[config.mk]
export PLATFORM = asap7
export DESIGN_NAME = fp_norm_round_pipe
export DESIGN_NICKNAME = d
export VERILOG_FILES = /design/src/rtl/fp_pkg.sv /design/src/rtl/fp_lzc.sv /design/src/rtl/fp_norm_round_pipe.sv
export SDC_FILE = /design/constraint.sdc
export NUM_CORES = 1
export LEC_CHECK = 0
export ABC_AREA = 1
export BUFFER_PORTS_ARGS = -buffer_cell BUFx2_ASAP7_75t_R
export CAP_MARGIN = 20
export CORE_ASPECT_RATIO = 1.4
export CORE_MARGIN = 1
export CORE_UTILIZATION = 50
export CORNER = TC
export CTS_CLUSTER_SIZE = 25
export DETAILED_ROUTE_END_ITERATION = 12
export PLACE_DENSITY_LB_ADDON = 0.05
export SYNTH_ARGS = -nofsm -noshare
export SYNTH_HDL_FRONTEND = slang
export SYNTH_HIERARCHICAL = 1
export SYNTH_MINIMUM_KEEP_SIZE = 0
export SYNTH_SLANG_ARGS = --single-unit
export TNS_END_PERCENT = 50
[constraint.sdc]
# times in ps, capacitances in fF
create_clock -name clk -period 760 [get_ports clk]
set_clock_uncertainty 15 [all_clocks]
set_input_delay 38 -clock clk [delete_from_list [all_inputs] [get_ports clk]]
set_output_delay 38 -clock clk [all_outputs]
set_load 2 [all_outputs]
[src/rtl/fp_pkg.sv]
// fp_pkg -- shared definitions for the floating-point normalise/round pipeline.
//   FP_EXP_W / FP_MAN_W : default exponent and stored-fraction widths (binary32)
//   FLAG_*              : bit positions of the flag nibble {overflow, underflow, inexact, zero}
//   fp_flags_t          : packed view of the same nibble
//   fp_rmode_t          : rounding modes; the pipeline implements RM_RNE only
package fp_pkg;

    localparam int FP_EXP_W = 8;
    localparam int FP_MAN_W = 23;

    localparam int FLAG_ZERO      = 0;
    localparam int FLAG_INEXACT   = 1;
    localparam int FLAG_UNDERFLOW = 2;
    localparam int FLAG_OVERFLOW  = 3;

    typedef struct packed {
        logic overflow;
        logic underflow;
        logic inexact;
        logic zero;
    } fp_flags_t;

    typedef enum logic [1:0] {
        RM_RNE = 2'd0,
        RM_RTZ = 2'd1,
        RM_RDN = 2'd2,
        RM_RUP = 2'd3
    } fp_rmode_t;

endpackage

[src/rtl/fp_lzc.sv]
// fp_lzc -- combinational leading-zero counter.
//   in_bits : W-bit vector, MSB first
//   count   : number of zeros above the highest set bit (W when in_bits == 0)
module fp_lzc
    import fp_pkg::*;
#(
    parameter  int W  = 27,
    localparam int CW = $clog2(W + 1)
) (
    input  logic [W-1:0]  in_bits,
    output logic [CW-1:0] count
);

    // Ascending scan: the highest set bit is the last to write count.
    always_comb begin
        count = CW'(W);
        for (int i = 0; i < W; i++) begin
            if (in_bits[i]) begin
                count = CW'(W - 1 - i);
            end
        end
    end

endmodule

[src/rtl/fp_norm_round_pipe.sv]
// fp_norm_round_pipe -- two-stage valid/ready pipeline that normalises an
// unnormalised magnitude (stage 1) and rounds to nearest-even and packs it
// into {sign, exp, fraction} (stage 2).
//
// Handshake: a beat moves across an interface on a rising clk edge where the
// producer's valid and the consumer's ready are both high. A stage loads when
// it is empty or its current beat leaves the same cycle; in_ready is
// combinational from out_ready, and out_result/out_flags hold while stalled.
//
// Ports:
//   clk, rst_n            clock (rising edge), asynchronous active-low reset
//   in_valid/in_ready     input handshake
//   in_sign, in_exp       sign and biased exponent before normalisation
//   in_mant               {carry, hidden, fraction, guard, round, sticky}
//   out_valid/out_ready   output handshake
//   out_result            {sign, exp, fraction}
//   out_flags             {overflow, underflow, inexact, zero}
//
// Build option: define FP_NORM_SUBNORMAL_EN to produce subnormal results;
// otherwise tiny results flush to signed zero.
module fp_norm_round_pipe
    import fp_pkg::*;
#(
    parameter  int EXP_W = FP_EXP_W,
    parameter  int MAN_W = FP_MAN_W,
    localparam int IN_W  = MAN_W + 5
) (
    input  logic                   clk,
    input  logic                   rst_n,
    input  logic                   in_valid,
    output logic                   in_ready,
    input  logic                   in_sign,
    input  logic [EXP_W-1:0]       in_exp,
    input  logic [IN_W-1:0]        in_mant,
    output logic                   out_valid,
    input  logic                   out_ready,
    output logic [EXP_W+MAN_W:0]   out_result,
    output logic [3:0]             out_flags
);

    localparam int NW = IN_W - 1;          // normalised width: hidden..sticky
    localparam int EW = EXP_W + 2;         // signed internal exponent width
    localparam int CW = $clog2(NW + 1);
    localparam logic signed [EW-1:0] EXP_ONE = EW'(1);
    localparam logic signed [EW-1:0] EXP_INF = EW'((1 << EXP_W) - 1);

    // ---------------- handshake ----------------
    logic s1_valid, s2_valid, s1_advance, s1_load;

    assign s1_advance = s1_valid & (!s2_valid | out_ready);
    assign in_ready   = !s1_valid | s1_advance;
    assign s1_load    = in_valid & in_ready;
    assign out_valid  = s2_valid;

    // ---------------- stage 1: normalise ----------------
    logic [CW-1:0]          lz, shamt;
    logic signed [EW-1:0]   in_exp_s, n_exp;
    logic [NW-1:0]          n_mant;

    fp_lzc #(.W(NW)) u_lzc (
        .in_bits (in_mant[NW-1:0]),
        .count   (lz)
    );

    always_comb begin
        in_exp_s = $signed({2'b00, in_exp});
        shamt    = lz;
        n_mant   = in_mant[NW-1:0];
        n_exp    = in_exp_s;
        if (in_mant[IN_W-1]) begin
            // Carry set: one place right, the dropped bit folds into sticky.
            n_mant = {in_mant[IN_W-1:2], |in_mant[1:0]};
            n_exp  = in_exp_s + EXP_ONE;
        end else begin
`ifdef FP_NORM_SUBNORMAL_EN
            // Stop the left shift once the exponent reaches 1.
            if (in_exp == '0) begin
                shamt = '0;
            end else if (in_exp_s - EXP_ONE < $signed({{(EW-CW){1'b0}}, lz})) begin
                shamt = CW'(in_exp_s - EXP_ONE);
            end
`endif
            n_mant = in_mant[NW-1:0] << shamt;
            n_exp  = in_exp_s - $signed({{(EW-CW){1'b0}}, shamt});
`ifdef FP_NORM_SUBNORMAL_EN
            // With the shift limited, only a zero input exponent sits below 1;
            // one right step re-expresses it at exponent 1 (subnormal scale).
            if (in_exp == '0) begin
                n_mant = {1'b0, n_mant[NW-1:2], |n_mant[1:0]};
                n_exp  = EXP_ONE;
            end
`endif
        end
    end

    logic                 s1_sign, s1_zero;
    logic signed [EW-1:0] s1_exp;
    logic [NW-1:0]        s1_mant;

    always_ff @(posedge clk or negedge rst_n) begin
        if (!rst_n) begin
            s1_valid <= 1'b0;
            s1_sign  <= 1'b0;
            s1_zero  <= 1'b0;
            s1_exp   <= '0;
            s1_mant  <= '0;
        end else begin
            if (in_ready) begin
                s1_valid <= in_valid;
            end
            if (s1_load) begin
                s1_sign <= in_sign;
                s1_zero <= (in_mant == '0);
                s1_exp  <= n_exp;
                s1_mant <= n_mant;
            end
        end
    end

    // ---------------- stage 2: round and pack ----------------
    logic                  inc, inexact;
    logic [MAN_W+1:0]      rnd;          // {carry, hidden, fraction}
    logic signed [EW-1:0]  r_exp;
    logic [MAN_W-1:0]      r_frac;
    logic [EXP_W+MAN_W:0]  r_result;
    fp_flags_t             r_flags;

    always_comb begin
        inexact = |s1_mant[2:0];
        inc     = s1_mant[2] & (s1_mant[1] | s1_mant[0] | s1_mant[3]);
        rnd     = {1'b0, s1_mant[NW-1:3]} + {{(MAN_W+1){1'b0}}, inc};
        r_frac  = rnd[MAN_W-1:0];
        r_exp   = s1_exp;
        if (rnd[MAN_W+1]) begin
            r_frac = '0;
            r_exp  = s1_exp + EXP_ONE;
        end else if (!rnd[MAN_W]) begin
            // No hidden bit: subnormal or zero magnitude, exponent field 0.
            r_exp = '0;
        end

        r_result        = {s1_sign, r_exp[EXP_W-1:0], r_frac};
        r_flags         = '0;
        r_flags.inexact = inexact;

        if (s1_zero) begin
            r_result     = '0;
            r_flags      = '0;
            r_flags.zero = 1'b1;
        end else if (r_exp >= EXP_INF) begin
            r_result          = {s1_sign, {EXP_W{1'b1}}, {MAN_W{1'b0}}};
            r_flags.overflow  = 1'b1;
            r_flags.inexact   = 1'b1;
        end
`ifdef FP_NORM_SUBNORMAL_EN
        else begin
            r_flags.underflow = inexact & (r_exp == '0);
            r_flags.zero      = (r_exp == '0) && (r_frac == '0);
        end
`else
        else if (r_exp < EXP_ONE) begin
            r_result          = {s1_sign, {(EXP_W+MAN_W){1'b0}}};
            r_flags.underflow = 1'b1;
            r_flags.inexact   = 1'b1;
            r_flags.zero      = 1'b1;
        end
`endif
    end

    fp_flags_t s2_flags;

    always_ff @(posedge clk or negedge rst_n) begin
        if (!rst_n) begin
            s2_valid   <= 1'b0;
            out_result <= '0;
            s2_flags   <= '0;
        end else begin
            if (!s2_valid | out_ready) begin
                s2_valid <= s1_valid;
            end
            if (s1_advance) begin
                out_result <= r_result;
                s2_flags   <= r_flags;
            end
        end
    end

    assign out_flags = s2_flags;

endmodule

==> results.py, run 1 <==
metrics = {
    "logic_synthesis": {
        "yosysTopAreaCellShare_pct": 28.7,
        "syn_area_um2": 102,
        "yosysSeqAreaShare_pct": 28.7,
        "ys_ff_latch": 77,
        "synthArstFlopShare_pct": 100,
        "synth_compound_area_share_pct": 29.9,
        "synth-simple-area-share_pct": 29.7,
        "ys_warn_count": 33,
        "postSynthCellCount": 881,
        "yosysUniqueCellTypes": 37,
        "syn_avg_cell_area_um2": 0.115,
        "synthAdderAreaFrac_pct": 0.804,
        "synth_comb_area_leader": "compound AO/OA/AOI/OAI gates",
        "yosys.area.top_type": "DFFASRHQNx1",
        "synth_ff_type": "DFFASRHQNx1",
        "synth_area_leaders": "DFFASRHQNx1 29%, AO21x1 11%, NOR2x1 9.3%",
        "synth-xor-area-share_pct": 1.42,
    },
    "timing": {
        "tns_ps": 0,
        "max_freq_ghz": 1.81,
        "final-hold-violation-count": 0,
        "setup_slack_ps": 206,
        "setup-violations-final": 0,
        "fin_crit_sh_pct": 72.8,
        "min_period_ps": 554,
        "rsz0062_at_grt": "no",
        "worstMarginPinSlew_ps": 240,
        "whs_ps": 5.38,
        "slew_headroom_pct": 24.9,
        "maxSlewViolCount": 0,
    },
    "worst_setup_path": {
        "cpPeakStageDelay_ps": 122,
        "worstPathMaxFanout": 25,
        "crit_path_top_delay_cell": "INVx1",
        "crit_path_end_kind": "flop",
        "arrival_ps": 577,
        "worstSetupStartpointType": "primary input",
        "worst-r2r-setup-slack_ps": 269,
        "crit_path_cell_trace": "BUFx2 > INVx2 > OA211x2 > OR3x1 > AOI211x1 > OR3x1 > NAND2x1 > AOI211x1 > OAI21x1 > AOI211x1 > INVx1 > BUFx3 > AOI21x1 > AND2x2 > AO21x1 > AO21x1 > AO21x1 > AOI22x1",
        "critPathKind": "in -> reg",
        "required_ps": 783,
    },
    "grt": {
        "grt_max_degree": 78,
        "track_usage_pct": 10.6,
        "grt_pass1_vias": 7148,
        "overflow": 0,
        "grt_pass1_wl_um": 3600,
    },
    "power_and_ir_drop": {
        "static-leakage-power_nw": 77.5,
        "p_seq_share_pct": 36.0,
        "p_clk_share_pct": 17.5,
        "power_switching_mw": 0.179,
        "p_per_area_nw_per_um2": 3880,
        "vdd_drop_max_mv": 1.44,
        "combPwrFrac_pct": 46.5,
        "internal-power_mw": 0.267,
        "sw_frac_of_total_pct": 40.2,
    },
    "placement": {
        "dp_hpwl_um": 1770,
        "io_buffers": 78,
        "gp_congestion": 0.557,
        "dp_cells": 1126,
        "dpl_worst_slack_ps": 147,
    },
    "cells_and_area": {
        "fin_cells": 1157,
        "fill_cells": 1224,
        "drive_above_1_share_pct": 23.5,
        "layout.nets": 1075,
        "syn_to_final_growth_pct": 13.1,
        "fin_util_pct": 57.2,
        "final_common_cell": "INVx1",
        "diodes": 0,
        "final_cell_mix": "130 x INVx1, 121 x AO21x1, 108 x NOR2x1",
    },
    "detailed_routing": {
        "wl_per_cell_um": 1.95,
        "drt_wl_total_um": 2260,
        "dr.pass1.iters": 4,
        "m4_length_um": 136,
        "wirelength_m2_um": 833,
        "num_vias": 7709,
        "ant_nets": 0,
        "wl_m3_um": 1220,
        "avgViaCountPerCell": 6.66,
        "drt-initial-drc-count": 138,
        "drc": 0,
    },
    "floorplanning": {
        "initial_core_util_pct": 50.6,
        "chipWidth_um": 14.0,
        "die_h_um": 18.9,
        "core.rowCount": 62,
        "core_um2": 201,
        "boundaryPins": 79,
        "die_area_um2": 265,
    },
    "cts": {
        "post-cts-setup-buffer-count": 0,
        "ctsHtreeMaxLevel": 3,
        "cts-buffers-inserted": 9,
        "clkLatencyLatePin_ps": 63,
        "clk_pin_slew_ps": 23,
        "clockBufferDepth": 2,
        "cts_sinks": 77,
        "root_buffer": "BUFx4",
        "cts_tree": "done",
    },
    "status": {
        "status": "complete, no violations",
    },
    "min_path": {
        "hp-class": "in -> reg",
    },
    "job": {
        "cap_viol_max_count": 0,
    },
}
-- state kept, by name, summed over array words and instances (netlist names) --
signal	cells
s1_mant	27
s1_exp	10
out_flags	4
s1_sign	1
out_result	32
out_valid	1
s1_valid	1
s1_zero	1
-- metal layers --
| metal | part of all wire, % | global-route usage [%] |
|---|---|---|
| M7 | 0 | 0 |
| M6 | 0 | 0 |
| M5 | 3.2 | 3.54 |
| M4 | 6.0 | 1.88 |
| M3 | 54 | 23.1 |
| M2 | 37 | 22.7 |
-- area by class of cell --
cell class              count  area (µm²)  share of cell area [%]
multi-input cells         624        62.8                    54.7
flip-flops and latches     77        29.2                    25.4
repair buffers            104        8.08                    7.03
inverters                 137        6.11                    5.32
well taps                 124        3.62                    3.15
tie cells                  77        3.37                    2.93
clock buffers              14        1.68                    1.46
-- cell families after synthesis --
group / Yosys count
simple gates: 326
compound gates: 285
buf+inv: 179
flops: 77
xor+xnor: 9
fa+ha+maj: 4
other cells: 1
-- power groups by stage --
stage | registers, mW | clock network [mW] | logic [mW]
floorplan | 0.160 | 0 | 0.167
global placement | 0.163 | 0 | 0.205
detailed placement | 0.164 | 0 | 0.206
CTS | 0.161 | 0.0796 | 0.207
global route | 0.162 | 0.0831 | 0.219
finish | 0.161 | 0.0781 | 0.207
-- synthesized netlist by cell type (2+ instances only) --
library cell and instances:
OR5x1 3, XOR2x2 6, OAI22x1 4, AOI221x1 3, AND3x1 15, OR4x1 11, AOI22x1 14, AO32x1 7
NOR2x1 108, AO22x1 4, NAND2x2 7, OA21x2 33, XNOR2x2 3, OAI21x1 51, AOI21x1 32, BUFx2 39
FAx1 4, AO21x1 122, BUFx12f 2, INVx1 131, OR3x1 27, AOI211x1 3, AO221x1 4, NOR2x2 7
AND2x2 47, OA211x2 6, OR2x2 5, DFFASRHQNx1 77, INVx2 5, NAND3x1 7, NAND2x1 88
-- final timing paths --
check	from	to	depth (start not counted)
setup reg to reg	s1_mant[11]	out_result[5]	14
hold reg to reg	s1_mant[0]	s1_mant[0]	1
min in group asynchronous	rst_n	out_result[10]	4
setup / recovery	in_mant[4]	s1_mant[23]	18
hold / removal	in_mant[17]	s1_zero	3
max in group asynchronous	rst_n	s1_exp[6]	5
-- stage by stage --
step	power [mW]	instance area [µm²]
global placement	0.368	112
CTS	0.448	114
floorplan	0.327	105
detailed placement	0.370	112
finish	0.446	115
global route	0.465	115
-- worst max-delay path, delay by kind of cell --
kind	cells	cell delay (ps)
AO/OA/AOI/OAI	10	238
buffers and inverters	4	209
AND/OR/NAND/NOR	4	81
-- what timing repair did --
item | CTS | global route
hold buffers | 14 | 2
hold endpoints to repair | 11 | 37
setup endpoints to repair | 0 | 0
resized for setup | 0 | 0
Power figures use the tool's default switching activity.
==> run 2: changes to the inputs <==
clock period = 470 ps   (was 760 ps; I/O delays follow)
==> run 2 against run 1 <==
  * The run now ends with negative hold slack, negative setup slack unresolved
  * Sequential share of layout area decreased by 1.7 points
  * Clock-buffer cell count increased by 1
  * Highest routed layer unchanged
  * Critical path depth increased by 11
  * Worst setup slack got worse by 220 ps
  * Power increased by 69%
==> results.py, run 2 (synthesis gave the netlist of run 1 again) <==
metrics = {
    "floorplanning": {
        "die_h_um": 18.9,
        "boundaryPins": 79,
        "chipWidth_um": 14.0,
        "core_um2": 201,
        "die_area_um2": 265,
        "initial_core_util_pct": 50.6,
        "core.rowCount": 62,
    },
    "cts": {
        "clockBufferDepth": 2,
        "clkLatencyLatePin_ps": 63,
        "cts_sinks": 77,
        "cts_tree": "done",
        "cts-buffers-inserted": 9,
        "ctsHtreeMaxLevel": 3,
        "root_buffer": "BUFx4",
        "clk_pin_slew_ps": 22,
    },
    "timing": {
        "maxSlewViolCount": 0,
        "setup_slack_ps": -10.0,
        "max_freq_ghz": 2.08,
        "whs_ps": -4.16,
        "fin_crit_sh_pct": 102,
        "worstMarginPinSlew_ps": 175,
        "rsz0062_at_grt": "yes",
        "final-hold-violation-count": 2,
        "slew_headroom_pct": 45.3,
        "setup-violations-final": 2,
        "min_period_ps": 480,
    },
    "cells_and_area": {
        "syn_to_final_growth_pct": 21.0,
        "largest_reg_flops": 32,
        "diodes": 0,
        "drive_above_1_share_pct": 29.8,
        "fill_cells": 1211,
        "regMostFlops": "out_result",
        "final_common_cell": "INVx1",
        "final_cell_mix": "129 x INVx1, 121 x AO21x1, 113 x BUFx2",
        "fin_area_um2": 123,
        "layout.nets": 1165,
        "reg_top3": "out_result x32, s1_mant x27, s1_exp x10",
    },
    "placement": {
        "io_buffers": 78,
        "gp_congestion": 0.564,
        "dpl_worst_slack_ps": -89.2,
        "dp_hpwl_um": 1800,
        "placed_cell_area_um2": 118,
    },
    "power_and_ir_drop": {
        "p_per_area_nw_per_um2": 6120,
        "power_switching_mw": 0.295,
        "internal-power_mw": 0.458,
        "static-leakage-power_nw": 88.4,
        "combPwrFrac_pct": 49.3,
        "vdd_drop_max_mv": 2.39,
        "sw_frac_of_total_pct": 39.2,
        "p_seq_share_pct": 33.4,
        "p_clk_share_pct": 17.3,
        "p_total_mw": 0.753,
    },
    "worst_setup_path": {
        "crit_path_top_delay_cell": "XOR2x2",
        "cpPeakStageDelay_ps": 32,
        "arrival_ps": 510,
        "required_ps": 500,
        "worstSetupStartpointType": "primary input",
        "cp_common_cell": "AOI21x1",
        "crit_path_end_kind": "flop",
        "critPathKind": "in -> reg",
        "r2r-start": "s1_mant[16]",
        "worstPathMaxFanout": 3,
        "crit_start": "in_mant[1]",
    },
    "detailed_routing": {
        "wl_per_cell_um": 1.81,
        "drt-initial-drc-count": 127,
        "dr.pass1.iters": 4,
        "wl_m3_um": 1260,
        "avgViaCountPerCell": 6.39,
        "drc": 0,
        "wirelength_m2_um": 796,
        "drt_wl_total_um": 2260,
        "m4_length_um": 159,
        "ant_nets": 0,
        "num_vias": 7972,
    },
    "grt": {
        "grt_pass1_vias": 7454,
        "overflow": 0,
        "grt_max_degree": 78,
        "grt_pass1_wl_um": 3620,
        "track_usage_pct": 10.6,
    },
    "status": {
        "violations": "negative hold slack, negative setup slack",
        "status": "finished with violations",
    },
    "min_path": {
        "hp-class": "in -> async",
    },
    "job": {
        "cap_viol_max_count": 0,
    },
}
==> run 2: power by group through the flow <==
stage                     logic [mW]  registers [mW]  clock network, mW
after floorplan                0.271           0.259                  0
after global placement         0.364           0.256                  0
after detailed placement       0.366           0.257                  0
after CTS                      0.372           0.252              0.132
after global routing           0.392           0.254              0.137
final                          0.371           0.251              0.130
==> run 2: metal layers <==
| metal | vias to the layer above | share of wire, % | GRT usage, % |
|---|---|---|---|
| M3 | 328 | 56 | 24.4 |
| M7 | - | 0 | 0 |
| M4 | 44 | 7.0 | 1.88 |
| M1 | 3284 | - | - |
| M6 | 0 | 0 | 0 |
| M5 | 0 | 1.9 | 2.31 |
| M2 | 4316 | 35 | 22.1 |
==> run 2: layout make-up <==
| cell class | instances | area, µm² | area share [%] |
|---|---|---|---|
| Sequential cell | 77 | 29.2 | 23.8 |
| Clock buffer | 15 | 1.79 | 1.46 |
| Tap cell | 124 | 3.62 | 2.94 |
| Timing Repair Buffer | 193 | 15.8 | 12.8 |
| Tie cell | 77 | 3.37 | 2.74 |
| Multi-Input combinational cell | 625 | 62.9 | 51.2 |
| Inverter | 137 | 6.21 | 5.06 |
==> run 2: per-stage QoR <==
stage	utilization, %	std cells	setup TNS [ps]
4_1_cts	60.9	1241	-11.8
3_3_place_gp	58.6	1189	-1638
2_1_floorplan	-	957	-269
6_report	61.2	1248	-10.8
5_1_grt	61.2	1248	-65.0
3_5_place_dp	58.6	1189	-1796
==> run 2: path summary, 6_finish.rpt <==
kind	to	slack, ps	cells after the start
max	s1_exp[7]	-10	29
min	out_result[4]	-4	4
max reg2reg	out_result[13]	20	15
min reg2reg	out_flags[3]	41	1
max in group asynchronous	s1_zero	392	4
min in group clk	s1_exp[9]	3	5
==> run 2: repair_timing <==
action | 4_1_cts | 5_1_grt
cloned | 0 | 1
endpoints found under the setup margin | 5 | 32
hold buffers | 36 | 0
resized for setup | 5 | 2
pin swaps | 4 | 8
hold endpoints to repair | 98 | 0
setup buffers | 1 | 6
==> run 2: critical path: cells and delay by family <==
| family | cells | cell delay (ps) |
|---|---|---|
| AND/OR/NAND/NOR | 3 | 52 |
| XOR/XNOR | 1 | 32 |
| buffers and inverters | 6 | 89 |
| AO/OA/AOI/OAI | 15 | 212 |
| adder cells (fa/ha/maj) | 4 | 97 |
==> run 3: changes to the inputs <==
BUFFER_PORTS_ARGS = -buffer_cell BUFx4_ASAP7_75t_R   (was -buffer_cell BUFx2_ASAP7_75t_R)
==> run 3 against run 2 <==
  * Sequential power about the same
  * Register-to-register slack better by 2 ps
  * Largest power group unchanged
  * Critical endpoint is now s1_mant[18]
  * Maximum frequency grew 1.3%
  * The flow finishes with violations (negative setup slack)
==> results.py, run 3 (synthesis gave the netlist of run 1 again) <==
metrics = {
    "floorplanning": {
        "die_h_um": 18.9,
        "chipWidth_um": 14.0,
        "initial_core_util_pct": 50.6,
        "boundaryPins": 79,
        "die_area_um2": 265,
        "core.rowCount": 62,
        "core_um2": 201,
    },
    "power_and_ir_drop": {
        "combPwrFrac_pct": 50.2,
        "static-leakage-power_nw": 90.9,
        "p_clk_share_pct": 17.3,
        "p_seq_share_pct": 32.4,
        "power_switching_mw": 0.298,
        "sw_frac_of_total_pct": 38.4,
        "vdd_drop_max_mv": 2.58,
        "p_per_area_nw_per_um2": 6260,
        "internal-power_mw": 0.477,
    },
    "cts": {
        "cts_sinks": 77,
        "ctsHtreeMaxLevel": 3,
        "clkLatencyLatePin_ps": 64,
        "cts-buffers-inserted": 9,
        "clk_pin_slew_ps": 23,
        "clockBufferDepth": 2,
        "root_buffer": "BUFx4",
        "cts_tree": "done",
    },
    "worst_setup_path": {
        "worstPathMaxFanout": 25,
        "arrival_ps": 502,
        "r2r-start": "s1_mant[16]",
        "worstSetupStartpointType": "primary input",
        "crit_path_end_kind": "flop",
        "cp_top_family": "compound AO/OA/AOI/OAI gates",
        "crit_path_cell_trace": "BUFx4 > INVx1 > OA211x2 > OR3x1 > AOI211x1 > OR3x1 > NAND2x1 > AOI211x1 > OAI21x1 > AOI211x1 > BUFx4 > INVx1 > BUFx6f > BUFx3 > NOR2x1 > AO21x1 > AO21x1 > AO21x1 > AOI21x1 > OA22x2",
        "crit_path_top_delay_cell": "BUFx4",
        "cpPeakStageDelay_ps": 54,
        "crit_start": "in_mant[3]",
        "cp.buffers_inverters": 6,
        "rr_worst_depth": 15,
        "reg2reg_to": "out_result[14]",
        "critPathKind": "in -> reg",
        "required_ps": 499,
        "worst-r2r-setup-slack_ps": 22,
    },
    "timing": {
        "worstMarginPinSlew_ps": 191,
        "setup_slack_ps": -3.64,
        "rsz0062_at_grt": "yes",
        "fin_crit_sh_pct": 101,
        "final-hold-violation-count": 0,
        "min_period_ps": 474,
        "maxSlewViolCount": 0,
        "max_freq_ghz": 2.11,
        "slew_headroom_pct": 40.3,
        "setup-violations-final": 4,
    },
    "grt": {
        "grt_max_degree": 51,
        "track_usage_pct": 10.8,
        "grt_pass1_wl_um": 3690,
        "grt_pass1_vias": 7529,
        "overflow": 0,
    },
    "placement": {
        "placed_cell_area_um2": 119,
        "dpl_worst_slack_ps": -85.5,
        "dp_hpwl_um": 1840,
        "io_buffers": 78,
        "gp_congestion": 0.591,
    },
    "cells_and_area": {
        "syn_to_final_growth_pct": 22.0,
        "reg_top3": "out_result x32, s1_mant x27, s1_exp x10",
        "fin_area_um2": 124,
        "final_cell_mix": "129 x INVx1, 121 x AO21x1, 108 x NOR2x1",
        "largest_reg_flops": 32,
        "diodes": 0,
        "regMostFlops": "out_result",
        "final_common_cell": "INVx1",
        "fin_util_pct": 61.7,
        "drive_above_1_share_pct": 28.8,
        "layout.nets": 1148,
    },
    "detailed_routing": {
        "dr.pass1.iters": 4,
        "ant_nets": 0,
        "drt_wl_total_um": 2300,
        "drc": 0,
        "wl_per_cell_um": 1.86,
        "drt-initial-drc-count": 161,
        "num_vias": 7969,
        "avgViaCountPerCell": 6.47,
    },
    "status": {
        "violations": "negative setup slack",
        "status": "finished with violations",
    },
    "min_path": {
        "hp-class": "in -> async",
    },
    "job": {
        "cap_viol_max_count": 0,
    },
}
## run 3: changes by cell type in the layout (fill, tap and decap cells not counted), sizes merged
cell	change
INV	+2
BUF	-18
## run 3: cell type report
| type | count | area, µm² |
|---|---|---|
| Fill cell | 1205 | 76.8 |
| Multi-Input combinational cell | 625 | 62.9 |
| Sequential cell | 77 | 29.2 |
| Timing Repair Buffer | 176 | 16.6 |
| Inverter | 137 | 6.23 |
| Tap cell | 124 | 3.62 |
| Tie cell | 77 | 3.37 |
| Clock buffer | 14 | 1.75 |
| Clock inverter | 2 | 0.146 |
## run 3: worst max-delay path by stage
stage / slack [ps] / end / cells after the start
2_1_floorplan: -66 / s1_exp[7] / 29
3_3_place_gp: -78 / s1_exp[7] / 29
3_5_place_dp: -85 / s1_exp[7] / 29
4_1_cts: -0.1 / s1_exp[7] / 22
5_1_grt: -20 / s1_exp[7] / 29
6_report: -4 / s1_mant[18] / 20
## run 3: repair_timing
| item | 4_1_cts | 5_1_grt |
|---|---|---|
| endpoints found under the setup margin | 2 | 39 |
| cloned | 0 | 1 |
| resized for setup | 3 | 5 |
| setup buffers | 1 | 4 |
| pin swaps | 1 | 4 |
| hold endpoints to repair | 96 | 0 |
| hold buffers | 29 | 0 |
## run 3: routing by layer
metal  global-route usage, %  wire, µm
M2                      22.1       784
M3                      24.8      1290
M6                         0         0
M5                      3.23        71
M7                         0         0
M4                      1.80       152
## run 3: worst register-to-register path, stage delays in order, from the launching register on
cell,delay (ps)
DFFASRHQNx1,78
NOR2x2,23
NAND2x1,25
NOR2x1,16
NAND2x1,30
INVx1,23
NAND2x2,25
NAND2x2,23
OAI21x1,33
NOR2x1,24
NAND3x1,17
OAI21x1,18
NOR2x2,16
NAND2x2,18
BUFx3,31
OAI21x1,14
## run 3: power groups by stage
stage                     sequential, mW  combinational (mW)  clock (mW)
after floorplan                    0.259               0.271           0
after global placement             0.256               0.384           0
after detailed placement           0.257               0.385           0
after CTS                          0.252               0.390       0.137
after global routing               0.254               0.410       0.141
final                              0.251               0.389       0.134
## run 3: through the flow
stage                     hold WS, ps  TNS [ps]  power, mW  instances
final                            1.64     -10.5      0.775       1232
after global placement           40.8     -1495      0.640       1181
after floorplan                 -12.7      -269      0.530        957
after CTS                       0.486    -0.115      0.779       1227
after detailed placement         40.8     -1625      0.642       1181
after global routing            0.520      -141      0.805       1232
